==> config.mk <==
export PLATFORM = asap7
export DESIGN_NAME = unaligned_access_sequencer
export DESIGN_NICKNAME = d
export VERILOG_FILES = /design/src/rtl/unaligned_access_sequencer_pkg.sv /design/src/rtl/unaligned_access_sequencer_lane_mask.sv /design/src/rtl/unaligned_access_sequencer.sv
export SDC_FILE = /design/constraint.sdc
export NUM_CORES = 1
export LEC_CHECK = 0
export BUFFER_PORTS_ARGS = -buffer_cell BUFx4_ASAP7_75t_R
export CORE_UTILIZATION = 50
export CORNER = WC
export DETAILED_ROUTE_END_ITERATION = 7
export GPL_TIMING_DRIVEN = 0
export PLACE_DENSITY = 0.75
export SYNTH_ARGS = -nofsm -noshare
export SYNTH_HDL_FRONTEND = slang
export SYNTH_SLANG_ARGS = --single-unit
==> constraint.sdc <==
# times in ps, capacitances in fF
create_clock -name clk -period 2060 [get_ports clk]
set_input_delay 309 -clock clk [delete_from_list [all_inputs] [get_ports clk]]
set_output_delay 309 -clock clk [all_outputs]
set_load 1 [all_outputs]
==> src/rtl/unaligned_access_sequencer_pkg.sv <==
// Shared encodings for the unaligned access sequencer: FSM states, access sizes
// and the byte-keep mask used to truncate load results.
package unaligned_access_sequencer_pkg;

    typedef enum logic [1:0] {
        IDLE   = 2'd0,
        FIRST  = 2'd1,
        SECOND = 2'd2,
        RESP   = 2'd3
    } uas_state_t;

    localparam logic [1:0] SIZE_BYTE = 2'd0;
    localparam logic [1:0] SIZE_HALF = 2'd1;
    localparam logic [1:0] SIZE_WORD = 2'd2;

    // Reserved size 3 falls through to a full word.
    function automatic logic [31:0] size_keep(input logic [1:0] size);
        case (size)
            SIZE_BYTE: return 32'h0000_00FF;
            SIZE_HALF: return 32'h0000_FFFF;
            default:   return 32'hFFFF_FFFF;
        endcase
    endfunction

endpackage

==> src/rtl/unaligned_access_sequencer_lane_mask.sv <==
// Maps access size and byte offset to an 8-lane enable mask spanning two
// aligned words, plus a flag saying the upper word is touched.
module uas_lane_mask
    import unaligned_access_sequencer_pkg::*;
(
    input  logic [1:0] size,
    input  logic [1:0] off,
    output logic [7:0] mask,
    output logic       split
);

    logic [7:0] base;

    always_comb begin
        case (size)
            SIZE_BYTE: base = 8'h01;
            SIZE_HALF: base = 8'h03;
            default:   base = 8'h0F;
        endcase
        mask  = base << off;
        split = |mask[7:4];
    end

endmodule

==> src/rtl/unaligned_access_sequencer.sv <==
// Splits CPU loads/stores of any alignment into one or two word-aligned memory
// accesses. Define UNALIGNED_SIGN_EXT_EN to add req_signed for sign-extended loads.
module unaligned_access_sequencer
    import unaligned_access_sequencer_pkg::*;
#(
    parameter int ADDR_WIDTH = 32
) (
    input  logic                  clk,
    input  logic                  reset,
    input  logic                  req_valid,
    output logic                  req_ready,
    input  logic                  req_write,
    input  logic [1:0]            req_size,
    input  logic [ADDR_WIDTH-1:0] req_addr,
    input  logic [31:0]           req_wdata,
`ifdef UNALIGNED_SIGN_EXT_EN
    input  logic                  req_signed,
`endif
    output logic                  mem_valid,
    input  logic                  mem_ready,
    output logic                  mem_write,
    output logic [ADDR_WIDTH-1:0] mem_addr,
    output logic [3:0]            mem_byteen,
    output logic [31:0]           mem_wdata,
    input  logic [31:0]           mem_rdata,
    output logic                  resp_valid,
    output logic [31:0]           resp_rdata
);

    uas_state_t            state, state_nxt;
    logic                  r_write;
    logic [1:0]            r_size;
    logic [ADDR_WIDTH-1:0] r_addr;
    logic [31:0]           r_wdata;
    logic [31:0]           rd_lo, rd_hi;
`ifdef UNALIGNED_SIGN_EXT_EN
    logic                  r_signed;
`endif

    logic [1:0]            off;
    logic [7:0]            mask;
    logic                  split;
    logic [ADDR_WIDTH-1:0] base_addr;
    logic [63:0]           wide_wdata;
    logic [63:0]           rd_shift;
    logic [31:0]           load_res;

    assign off       = r_addr[1:0];
    assign base_addr = {r_addr[ADDR_WIDTH-1:2], 2'b00};

    uas_lane_mask u_mask (
        .size  (r_size),
        .off   (off),
        .mask  (mask),
        .split (split)
    );

    always_ff @(posedge clk or posedge reset) begin
        if (reset) state <= IDLE;
        else       state <= state_nxt;
    end

    always_comb begin
        state_nxt = state;
        case (state)
            IDLE:    if (req_valid) state_nxt = FIRST;
            FIRST:   if (mem_ready) state_nxt = split ? SECOND : RESP;
            SECOND:  if (mem_ready) state_nxt = RESP;
            RESP:    state_nxt = IDLE;
            default: state_nxt = IDLE;
        endcase
    end

    // Request capture and read-data capture; rd_hi is cleared so unsplit loads
    // never merge stale upper-word data.
    always_ff @(posedge clk or posedge reset) begin
        if (reset) begin
            r_write  <= 1'b0;
            r_size   <= SIZE_BYTE;
            r_addr   <= '0;
            r_wdata  <= '0;
            rd_lo    <= '0;
            rd_hi    <= '0;
`ifdef UNALIGNED_SIGN_EXT_EN
            r_signed <= 1'b0;
`endif
        end else begin
            if (state == IDLE && req_valid) begin
                r_write  <= req_write;
                r_size   <= req_size;
                r_addr   <= req_addr;
                r_wdata  <= req_wdata;
                rd_lo    <= '0;
                rd_hi    <= '0;
`ifdef UNALIGNED_SIGN_EXT_EN
                r_signed <= req_signed;
`endif
            end
            if (state == FIRST && mem_ready)  rd_lo <= mem_rdata;
            if (state == SECOND && mem_ready) rd_hi <= mem_rdata;
        end
    end

    always_comb begin
        wide_wdata = {32'b0, r_wdata} << {off, 3'b000};
        rd_shift   = {rd_hi, rd_lo} >> {off, 3'b000};
        load_res   = rd_shift[31:0] & size_keep(r_size);
`ifdef UNALIGNED_SIGN_EXT_EN
        if (r_signed) begin
            case (r_size)
                SIZE_BYTE: load_res = {{24{rd_shift[7]}}, rd_shift[7:0]};
                SIZE_HALF: load_res = {{16{rd_shift[15]}}, rd_shift[15:0]};
                default:   load_res = rd_shift[31:0];
            endcase
        end
`endif
    end

    always_comb begin
        req_ready  = 1'b0;
        mem_valid  = 1'b0;
        mem_write  = 1'b0;
        mem_addr   = '0;
        mem_byteen = 4'h0;
        mem_wdata  = 32'h0;
        resp_valid = 1'b0;
        resp_rdata = 32'h0;
        case (state)
            IDLE: req_ready = 1'b1;
            FIRST: begin
                mem_valid  = 1'b1;
                mem_write  = r_write;
                mem_addr   = base_addr;
                mem_byteen = mask[3:0];
                mem_wdata  = r_write ? wide_wdata[31:0] : 32'h0;
            end
            SECOND: begin
                mem_valid  = 1'b1;
                mem_write  = r_write;
                mem_addr   = base_addr + ADDR_WIDTH'(4);
                mem_byteen = mask[7:4];
                mem_wdata  = r_write ? wide_wdata[63:32] : 32'h0;
            end
            RESP: begin
                resp_valid = 1'b1;
                resp_rdata = r_write ? 32'h0 : load_res;
            end
            default: ;
        endcase
    end

endmodule

==> asap7_excerpts/config.mk <==
# Excerpt of asap7/config.mk
# The design's config.mk overrides what is set with ?=.
export DONT_USE_CELLS          = *x1p*_ASAP7* *xp*_ASAP7*
export DONT_USE_CELLS          += SDF* ICG*
export IO_PLACER_H             ?= M4
export IO_PLACER_V             ?= M5
export PLACE_DENSITY ?= 0.60
export MIN_ROUTING_LAYER       ?= M2
export MIN_CLK_ROUTING_LAYER   ?= M4
export MAX_ROUTING_LAYER       ?= M7
==> asap7_excerpts/tech.lef <==
# Excerpt of asap7/lef/asap7_tech_1x_201209.lef
LAYER M2
  TYPE ROUTING ;
  DIRECTION HORIZONTAL ;
  WIDTH 0.018 ;
  PITCH 0.045 0.036 ;
END M2
LAYER M3
  TYPE ROUTING ;
  DIRECTION VERTICAL ;
  PITCH 0.036 ;
  WIDTH 0.018 ;
END M3
LAYER M4
  TYPE ROUTING ;
  DIRECTION HORIZONTAL ;
  PITCH 0.048 ;
  WIDTH 0.024 ;
END M4
LAYER M5
  TYPE ROUTING ;
  DIRECTION VERTICAL ;
  PITCH 0.048 ;
  WIDTH 0.024 ;
END M5
LAYER M6
  TYPE ROUTING ;
  DIRECTION HORIZONTAL ;
  PITCH 0.064 ;
  WIDTH 0.032 ;
END M6
LAYER M7
  TYPE ROUTING ;
  DIRECTION VERTICAL ;
  PITCH 0.064 ;
  WIDTH 0.032 ;
  TYPE ROUTING ;
  DIRECTION VERTICAL ;
END M7
# Excerpt of asap7/lef/asap7sc7p5t_28_R_1x_220121a.lef
SITE asap7sc7p5t
  CLASS CORE ;
  SIZE 0.054 BY 0.270 ;
END asap7sc7p5t
==> asap7_excerpts/setRC.tcl <==
# Excerpt of asap7/setRC.tcl
# Resistance in kohm and capacitance in fF, per um of wire. Final timing uses extracted values instead.
set_layer_rc -layer M2 -resistance 4.62311E-02 -capacitance 1.84542E-01
set_layer_rc -layer M3 -resistance 3.63251E-02 -capacitance 1.53955E-01
set_layer_rc -layer M4 -resistance 2.03083E-02 -capacitance 1.89434E-01
set_layer_rc -layer M5 -resistance 1.93005E-02 -capacitance 1.71593E-01
set_layer_rc -layer M6 -resistance 1.18619E-02 -capacitance 1.76146E-01
set_layer_rc -layer M7 -resistance 1.25311E-02 -capacitance 1.47030E-01
set_wire_rc -signal -resistance 3.23151E-02 -capacitance 1.73323E-01
set_wire_rc -clock -resistance 5.13971E-02 -capacitance 1.44549E-01
==> asap7_excerpts/cells.lib <==
/* Parts of the Liberty data used for synthesis and timing (excerpt, values as in the source). It
   holds, for a selection of cell families, the type with the most total area after synthesis. Some
   cells of the worst setup path after layout are included. Some of that path's arcs have their
   delay table, with only the index points near the path's slews and loads. Of an arc's conditions,
   only those that set its delay on the path are kept. Further tables are examples, with their first
   few index points only. All files have the units and conditions of the first. Other cells,
   attributes and tables are omitted. */
/* asap7/lib/NLDM/asap7sc7p5t_INVBUF_RVT_SS_nldm_220122.lib.gz */
library (asap7sc7p5t_INVBUF_RVT_SS_nldm_211120) {
  delay_model : table_lookup;
  capacitive_load_unit (1,ff);
  leakage_power_unit : "1pW";
  time_unit : "1ps";
  voltage_unit : "1V";
  nom_temperature : 100;
  nom_voltage : 0.63;
  operating_conditions (PVT_0P63V_100C) {
    process : 1;
    temperature : 100;
    voltage : 0.63;
  }
  lu_table_template (delay_template_7x7_x1) {
    variable_1 : input_net_transition;
    variable_2 : total_output_net_capacitance;
  }
  cell (BUFx2_ASAP7_75t_R) {
    area : 0.0729;
    leakage_power () {
      value : 1885.9;
    }
    pin (Y) {
      direction : output;
      function : "A";
    }
    pin (A) {
      direction : input;
      capacitance : 0.5065;
      rise_capacitance : 0.5065;
      fall_capacitance : 0.506375;
    }
  }
  cell (BUFx4_ASAP7_75t_R) {
    area : 0.10206;
    pin (Y) {
      direction : output;
      function : "A";
      timing () {
        related_pin : "A";
        timing_sense : positive_unate;
        timing_type : combinational;
        cell_fall (delay_template_7x7_x1) {
          index_1 ("5, 10, 20");
          index_2 ("2.88, 5.76");
          values ( \
            "39.754, 45.3062", \
            "41.3493, 46.899", \
            "44.8485, 50.4083" \
          );
        }
      }
    }
    pin (A) {
      direction : input;
      capacitance : 0.511385;
      rise_capacitance : 0.511385;
      fall_capacitance : 0.510635;
    }
  }
  cell (BUFx6f_ASAP7_75t_R) {
    area : 0.1458;
    pin (Y) {
      direction : output;
      function : "A";
      timing () {
        related_pin : "A";
        timing_sense : positive_unate;
        timing_type : combinational;
        cell_fall (delay_template_7x7_x1) {
          index_1 ("20, 40");
          index_2 ("2.88, 5.76, 11.52");
          values ( \
            "28.8082, 32.1925, 37.8381", \
            "35.6888, 39.0962, 44.7122" \
          );
        }
      }
    }
    pin (A) {
      direction : input;
      capacitance : 1.11924;
      rise_capacitance : 1.11924;
      fall_capacitance : 1.11802;
    }
  }
}
/* asap7/lib/NLDM/asap7sc7p5t_OA_RVT_SS_nldm_211120.lib.gz */
library (asap7sc7p5t_OA_RVT_SS_nldm_211120) {
  lu_table_template (delay_template_7x7_x1) {
    variable_1 : input_net_transition;
    variable_2 : total_output_net_capacitance;
  }
  cell (OA211x2_ASAP7_75t_R) {
    area : 0.11664;
    pin (Y) {
      direction : output;
      function : "(A1 * B * C) + (A2 * B * C)";
      timing () {
        related_pin : "C";
        timing_sense : positive_unate;
        timing_type : combinational;
        when : "(A1 * A2 * B)";
        cell_fall (delay_template_7x7_x1) {
          index_1 ("10, 20, 40, 80");
          index_2 ("1.44, 2.88, 5.76");
          values ( \
            "56.8892, 63.1709, 73.0247", \
            "60.2558, 66.5479, 76.3532", \
            "67.6786, 73.9354, 83.786", \
            "82.7357, 88.9136, 98.7675" \
          );
        }
      }
    }
    pin (A1) {
      direction : input;
      capacitance : 0.452518;
      rise_capacitance : 0.450054;
      fall_capacitance : 0.452518;
    }
    pin (A2) {
      direction : input;
      capacitance : 0.481403;
      rise_capacitance : 0.481403;
      fall_capacitance : 0.480953;
    }
    pin (B) {
      direction : input;
      capacitance : 0.364942;
      rise_capacitance : 0.364942;
      fall_capacitance : 0.359935;
    }
    pin (C) {
      direction : input;
      capacitance : 0.375156;
      rise_capacitance : 0.375156;
      fall_capacitance : 0.368269;
    }
  }
  cell (OA21x2_ASAP7_75t_R) {
    area : 0.10206;
    leakage_power () {
      value : 2495.68;
    }
    pin (Y) {
      direction : output;
      function : "(A1 * B) + (A2 * B)";
    }
    pin (A1) {
      direction : input;
      capacitance : 0.513005;
      rise_capacitance : 0.508331;
      fall_capacitance : 0.513005;
    }
    pin (A2) {
      direction : input;
      capacitance : 0.542924;
      rise_capacitance : 0.542924;
      fall_capacitance : 0.542145;
    }
    pin (B) {
      direction : input;
      capacitance : 0.531608;
      rise_capacitance : 0.531608;
      fall_capacitance : 0.525547;
    }
  }
}
/* asap7/lib/NLDM/asap7sc7p5t_SEQ_RVT_SS_nldm_220123.lib */
library (asap7sc7p5t_SEQ_RVT_SS_nldm_220123) {
  lu_table_template (delay_template_7x7) {
    variable_1 : input_net_transition;
    variable_2 : total_output_net_capacitance;
  }
  power_lut_template (passive_power_template_7x1) {
    variable_1 : input_transition_time;
  }
  cell (DFFASRHQNx1_ASAP7_75t_R) {
    area : 0.37908;
    leakage_power () {
      value : 4004.39;
    }
    pin (QN) {
      direction : output;
      function : "IQN";
      timing () {
        related_pin : "CLK";
        timing_sense : non_unate;
        timing_type : rising_edge;
        cell_fall (delay_template_7x7) {
          index_1 ("10, 20, 40");
          index_2 ("2.88, 5.76");
          values ( \
            "105.75, 126.286", \
            "109.433, 129.978", \
            "116.347, 136.878" \
          );
        }
      }
    }
    pin (CLK) {
      direction : input;
      capacitance : 0.433982;
      rise_capacitance : 0.433982;
      fall_capacitance : 0.433396;
      internal_power () {
        when : "(!D * !RESETN * !SETN * !QN)";
        rise_power (passive_power_template_7x1) {
          index_1 ("5, 10, 20");
          values ( \
            "0.212268, 0.210696, 0.208206" \
          );
        }
      }
    }
    pin (D) {
      direction : input;
      capacitance : 0.527811;
      rise_capacitance : 0.527811;
      fall_capacitance : 0.521693;
    }
    pin (RESETN) {
      direction : input;
      capacitance : 0.704025;
      rise_capacitance : 0.704025;
      fall_capacitance : 0.701066;
    }
    pin (SETN) {
      direction : input;
      capacitance : 1.02641;
      rise_capacitance : 1.02641;
      fall_capacitance : 1.0259;
    }
    ff (IQN,IQNN) {
      clear : "!SETN";
      clocked_on : "CLK";
      next_state : "!D";
      preset : "!RESETN";
    }
  }
}
/* asap7/lib/NLDM/asap7sc7p5t_SIMPLE_RVT_SS_nldm_211120.lib.gz */
library (asap7sc7p5t_SIMPLE_RVT_SS_nldm_211120) {
  lu_table_template (delay_template_7x7_x1) {
    variable_1 : input_net_transition;
    variable_2 : total_output_net_capacitance;
  }
  cell (OR3x1_ASAP7_75t_R) {
    area : 0.08748;
    pin (Y) {
      direction : output;
      function : "(A) + (B) + (C)";
      timing () {
        related_pin : "A";
        timing_sense : positive_unate;
        timing_type : combinational;
        cell_fall (delay_template_7x7_x1) {
          index_1 ("10, 20");
          index_2 ("1.44, 2.88, 5.76");
          values ( \
            "46.5391, 55.5728, 71.062", \
            "48.7517, 57.772, 73.2835" \
          );
        }
      }
    }
    pin (A) {
      direction : input;
      capacitance : 0.549179;
      rise_capacitance : 0.549179;
      fall_capacitance : 0.548439;
    }
    pin (B) {
      direction : input;
      capacitance : 0.510903;
      rise_capacitance : 0.504309;
      fall_capacitance : 0.510903;
    }
    pin (C) {
      direction : input;
      capacitance : 0.511424;
      rise_capacitance : 0.50249;
      fall_capacitance : 0.511424;
    }
  }
  cell (OR4x1_ASAP7_75t_R) {
    area : 0.10206;
    pin (Y) {
      direction : output;
      function : "(A) + (B) + (C) + (D)";
      timing () {
        related_pin : "C";
        timing_sense : positive_unate;
        timing_type : combinational;
        cell_fall (delay_template_7x7_x1) {
          index_1 ("20, 40, 80, 160");
          index_2 ("0.72, 1.44, 2.88");
          values ( \
            "58.7006, 65.0076, 75.1061", \
            "62.1578, 68.4598, 78.5703", \
            "68.5641, 74.97, 85.1382", \
            "77.4539, 84.1589, 94.863" \
          );
        }
      }
    }
    pin (A) {
      direction : input;
      capacitance : 0.553988;
      rise_capacitance : 0.553988;
      fall_capacitance : 0.55117;
    }
    pin (B) {
      direction : input;
      capacitance : 0.50988;
      rise_capacitance : 0.503481;
      fall_capacitance : 0.50988;
    }
    pin (C) {
      direction : input;
      capacitance : 0.505853;
      rise_capacitance : 0.497947;
      fall_capacitance : 0.505853;
    }
    pin (D) {
      direction : input;
      capacitance : 0.524946;
      rise_capacitance : 0.515291;
      fall_capacitance : 0.524946;
    }
  }
  cell (OR4x2_ASAP7_75t_R) {
    area : 0.11664;
    pin (Y) {
      direction : output;
      function : "(A) + (B) + (C) + (D)";
      timing () {
        related_pin : "D";
        timing_sense : positive_unate;
        timing_type : combinational;
        cell_fall (delay_template_7x7_x1) {
          index_1 ("40, 80, 160");
          index_2 ("2.88, 5.76, 11.52");
          values ( \
            "83.9316, 95.3649, 113.635", \
            "89.707, 101.082, 119.359", \
            "98.1968, 110.003, 128.735" \
          );
        }
      }
    }
    pin (A) {
      direction : input;
      capacitance : 0.552405;
      rise_capacitance : 0.552405;
      fall_capacitance : 0.549539;
    }
    pin (B) {
      direction : input;
      capacitance : 0.507768;
      rise_capacitance : 0.502004;
      fall_capacitance : 0.507768;
    }
    pin (C) {
      direction : input;
      capacitance : 0.505396;
      rise_capacitance : 0.498599;
      fall_capacitance : 0.505396;
    }
    pin (D) {
      direction : input;
      capacitance : 0.523285;
      rise_capacitance : 0.51394;
      fall_capacitance : 0.523285;
    }
  }
}
# Use of the excerpt's cells after synthesis
synth_cell_usage:
  columns: ["cell_type", "n", "area_um2"]
  rows:
  - ["DFFASRHQNx1", 125, 47.385]
  - ["BUFx2", 169, 12.320]
  - ["OA21x2", 105, 10.716]
  - ["OA211x2", 84, 9.798]
  - ["OR4x1", 20, 2.041]
  - ["OR3x1", 21, 1.837]
  - ["OR4x2", 5, 0.583]
  - ["BUFx6f", 3, 0.437]
  - ["other types (28)", 501, 44.644]
  - ["total", 1033, 129.762]

# Slew, load and delay along the final worst setup path
# Extracted parasitics: loads include the wires, and delays are computed at the effective capacitance, not at the whole load.
layout_path_start:
  path_type: "reg-to-output"
  launch_clk_at_ps: 124.9
layout_arcs:
  columns: ["cell_type", "arc", "edge_in_out", "input_wire_delay_ps", "in_slew_ps", "output_load_fF", "cell_delay_ps", "out_arrival_ps"]
  rows:
  - ["DFFASRHQNx1", "CLK to QN", "rise to fall", 0.0, 25.1, 4.90, 125.2, 250.2]
  - ["OR4x2", "D to Y", "fall to fall", 0.5, 83.2, 4.98, 98.1, 348.8]
  - ["OR4x1", "C to Y", "fall to fall", 0.6, 48.9, 1.21, 67.8, 417.2]
  - ["BUFx6f", "A to Y", "fall to fall", 0.1, 27.6, 6.59, 35.1, 452.4]
  - ["OR3x1", "A to Y", "fall to fall", 1.5, 20.0, 1.54, 49.3, 503.2]
  - ["OA211x2", "C to Y", "fall to fall", 0.1, 27.2, 1.32, 62.4, 565.7]
  - ["BUFx6f", "A to Y", "fall to fall", 0.1, 23.3, 0.78, 27.5, 593.3]
  - ["BUFx4", "A to Y", "fall to fall", 0.1, 8.9, 1.18, 37.7, 631.1]
layout_path_end:
  t_arrival_ps: 631.2
  required_time_ps: 1751.0
  setup_slack_ps: 1119.8

==> impl_metrics.ini <==
[status]
outcome = completed

[synthesis]
syn_area_sq_um = 129.8
synth-seq-cells = 125
syn_area_per_cell_sq_um = 0.1256
synth_top_cell_by_area = DFFASRHQNx1
synth_cell_type_count = 36
synth_top_area_frac = 0.3652
synth_cells = 1033
synthTopCellsByArea = DFFASRHQNx1, BUFx2, OA21x2, OA211x2, AO32x1
yosysSeqAreaShare = 0.3652
synth_warnings = 1

[clock_tree]
holdBufCountCts = 0
max-clock-path-buffers = 2
clk_latency_ps = 123
numCtsBuffers = 17
cts_setup_buffers = 0
root_buffer = BUFx4
cts_tree = built
htreeDepth = 4
ctsResizeCount = 0
clkSinkCount = 125
clkTransAtPathRegs_ps = 26

[timing]
post-route-period-util = 0.4564
tns_ps = 0
rsz0062_at_grt = false
fin_skew_ps = 7.396
slew_headroom = 0.4063
setup_ws_ps = 1120
tightest_slew_ps = 190.0
finalMaxSlewViolations = 0
hold_viol_final = 0
setup_viol_count_final = 0
max_freq_mhz = 1064
finalCriticalPeriod_ps = 940.2

[floorplanning]
ios = 207
die_h_um = 18.11
die_x_um = 18.11
rows = 59
die_area_sq_um = 327.9
coreArea_sq_um = 255.5
initial_utilization = 0.5079

[placement]
gp_congestion = 0.6297
dpl_worst_slack_ps = 1260
dp_hpwl_mm = 2.898
numPortBuffers = 203

[detailed_routing]
dr_total_vias = 11570
dr.first_iter.drc_count = 358
drcViolationCount = 0
via_per_inst = 7.638
first_pass_iters = 4
wirelength_mm = 3.889
wire_per_inst_um = 2.567
drt-m2-wl_mm = 1.249
m4_length_um = 652
wl_m3_mm = 1.854
antenna_left = 0

[pwr]
vdd.ir_drop.worst_mv = 1.400
power_density_nw_per_um2 = 2997
p_leak_nw = 1948

[worst_setup_path]
critPathMaxFanout = 8
critPathKind = reg2out
crit_chain = OR4x2 > OR4x1 > BUFx6f > OR3x1 > OA211x2 > BUFx6f > BUFx4
critPathLaunchType = flip-flop
rr_startpoint = state[1]
crit_arrival_ps = 631
worst_path_most_repeated_cell = BUFx6f
critPathRequiredTime_ps = 1751
slowest_delay_ps = 125
reg2reg_to = r_addr[9]
reg2reg_depth = 7
worstSetupEndpointType = output pin
cp_slowest_cell = DFFASRHQNx1
regToRegSetupSlack_ps = 1587

[global_routing]
grt_pass1_wl_mm = 5.729
track_usage = 0.1413
grt_start_max_net_pins = 40
grt_pass1_vias = 10550
grt_overflow = 0

[worst_hold_path]
holdCritStartpoint = r_addr[31]
whs_endpoint = r_addr[31]
hold_class = reg2reg
hold_depth = 2

[finish]
areaGrowthSynthToFinish_pct = 28.53
final_common_cell = BUFx4
filler_cell_count = 1420
final_nets = 1487
drive_above_1_share = 0.5025
diodes = 0
final_cell_mix = BUFx4, BUFx2, DFFASRHQNx1, TIEHIx1, NAND2x1

[job]
maxCapViolCount = 0
through the flow:
step	instance area [sq um]	hold WS (ps)	util	std cells	total power [W]
finish	166.8	113.7	0.6528	1515	0.0004999
global route	166.8	117.4	0.6528	1515	0.0005148
CTS	166.8	113.5	0.6528	1515	0.0004968
detailed placement	160.7	114.1	0.6288	1483	0.0004360
global placement	159.4	113.8	0.6239	1479	0.0004341
floorplan	135.2	107.8	-	1158	0.0003526
cells in the mapped netlist (all sizes together):
master	number
AOI211	4
TIEHI	1
XOR2	2
AND4	2
NAND2	109
OAI21	11
XNOR2	3
NOR3	5
OA21	105
OA211	84
TIELO	1
AO32	83
NOR2	8
AND3	18
INV	106
AO31	2
AO21	30
OA31	1
OR4	25
AND2	35
OR2	49
AOI221	1
BUF	175
AND5	2
AOI21	12
OR5	3
DFFASRHQN	125
OR3	21
AO22	2
OAI22	8
worst max-delay path: cells and delay by family (launching register included):
kind | cells | cell delay (ps)
flops | 1 | 125
simple gates | 3 | 215
buf+inv | 3 | 100
compound gates | 1 | 62
state kept, by name (all words and copies together) (netlist names):
name / cells
rd_lo: 32
r_write: 1
state: 2
rd_hi: 24
r_wdata: 32
r_size: 2
r_addr: 32
per-layer routing:
metal,global-route usage,vias up,share of wire
M2,0.3230,6126,0.32
M1,-,4127,-
M3,0.2822,1147,0.48
M5,0.03238,8,0.033
M6,0,0,0.0010
M7,0,-,0
M4,0.05612,163,0.17
where the power goes:
group,internal (W),switching [W],total [W],leakage [nW]
clock network,0.0000318,0.0000283,0.0000602,99.2
registers,0.0000965,0.0000265,0.000123,302
logic,0.000171,0.000143,0.000316,1550
cells by family (layout without fill, tap and decap cells):
| family | Yosys count | after routing | share of synthesized area |
|---|---|---|---|
| other | 2 | 127 | 0.0006742 |
| flip-flops | 125 | 125 | 0.3652 |
| XOR/XNOR | 5 | 5 | 0.006180 |
| AND/OR/NAND/NOR | 277 | 277 | 0.1948 |
| buffers and inverters | 281 | 520 | 0.1363 |
| AO/OA/AOI/OAI | 343 | 343 | 0.2969 |
cell type report:
| type | instances | area, sq um | area share |
|---|---|---|---|
| tie cells | 127 | 5.555 | 0.03331 |
| flip-flops and latches | 125 | 47.39 | 0.2841 |
| clock buffers | 18 | 3.543 | 0.02124 |
| well taps | 118 | 3.441 | 0.02063 |
| plain buffers | 175 | 13.05 | 0.07824 |
| clock inverters | 14 | 2.581 | 0.01547 |
| repair buffers | 207 | 21.94 | 0.1316 |
| inverters | 106 | 4.680 | 0.02806 |
| multi-input cells | 625 | 64.60 | 0.3874 |
worst max path at each step:
| stage | startpoint | end | cells past startpoint | slack, ps |
|---|---|---|---|---|
| 6_report | r_addr[10] | mem_addr[24] | 7 | 1120 |
| 5_1_grt | state[1] | mem_wdata[11] | 7 | 1102 |
| 4_1_cts | r_addr[8] | mem_addr[24] | 7 | 1121 |
| 3_5_place_dp | r_addr[8] | mem_addr[24] | 7 | 1260 |
| 3_3_place_gp | reset | r_addr[24] | 2 | 944 |
| 2_1_floorplan | reset | r_addr[0] | 1 | 1158 |
(Power assumes the default switching activity.)
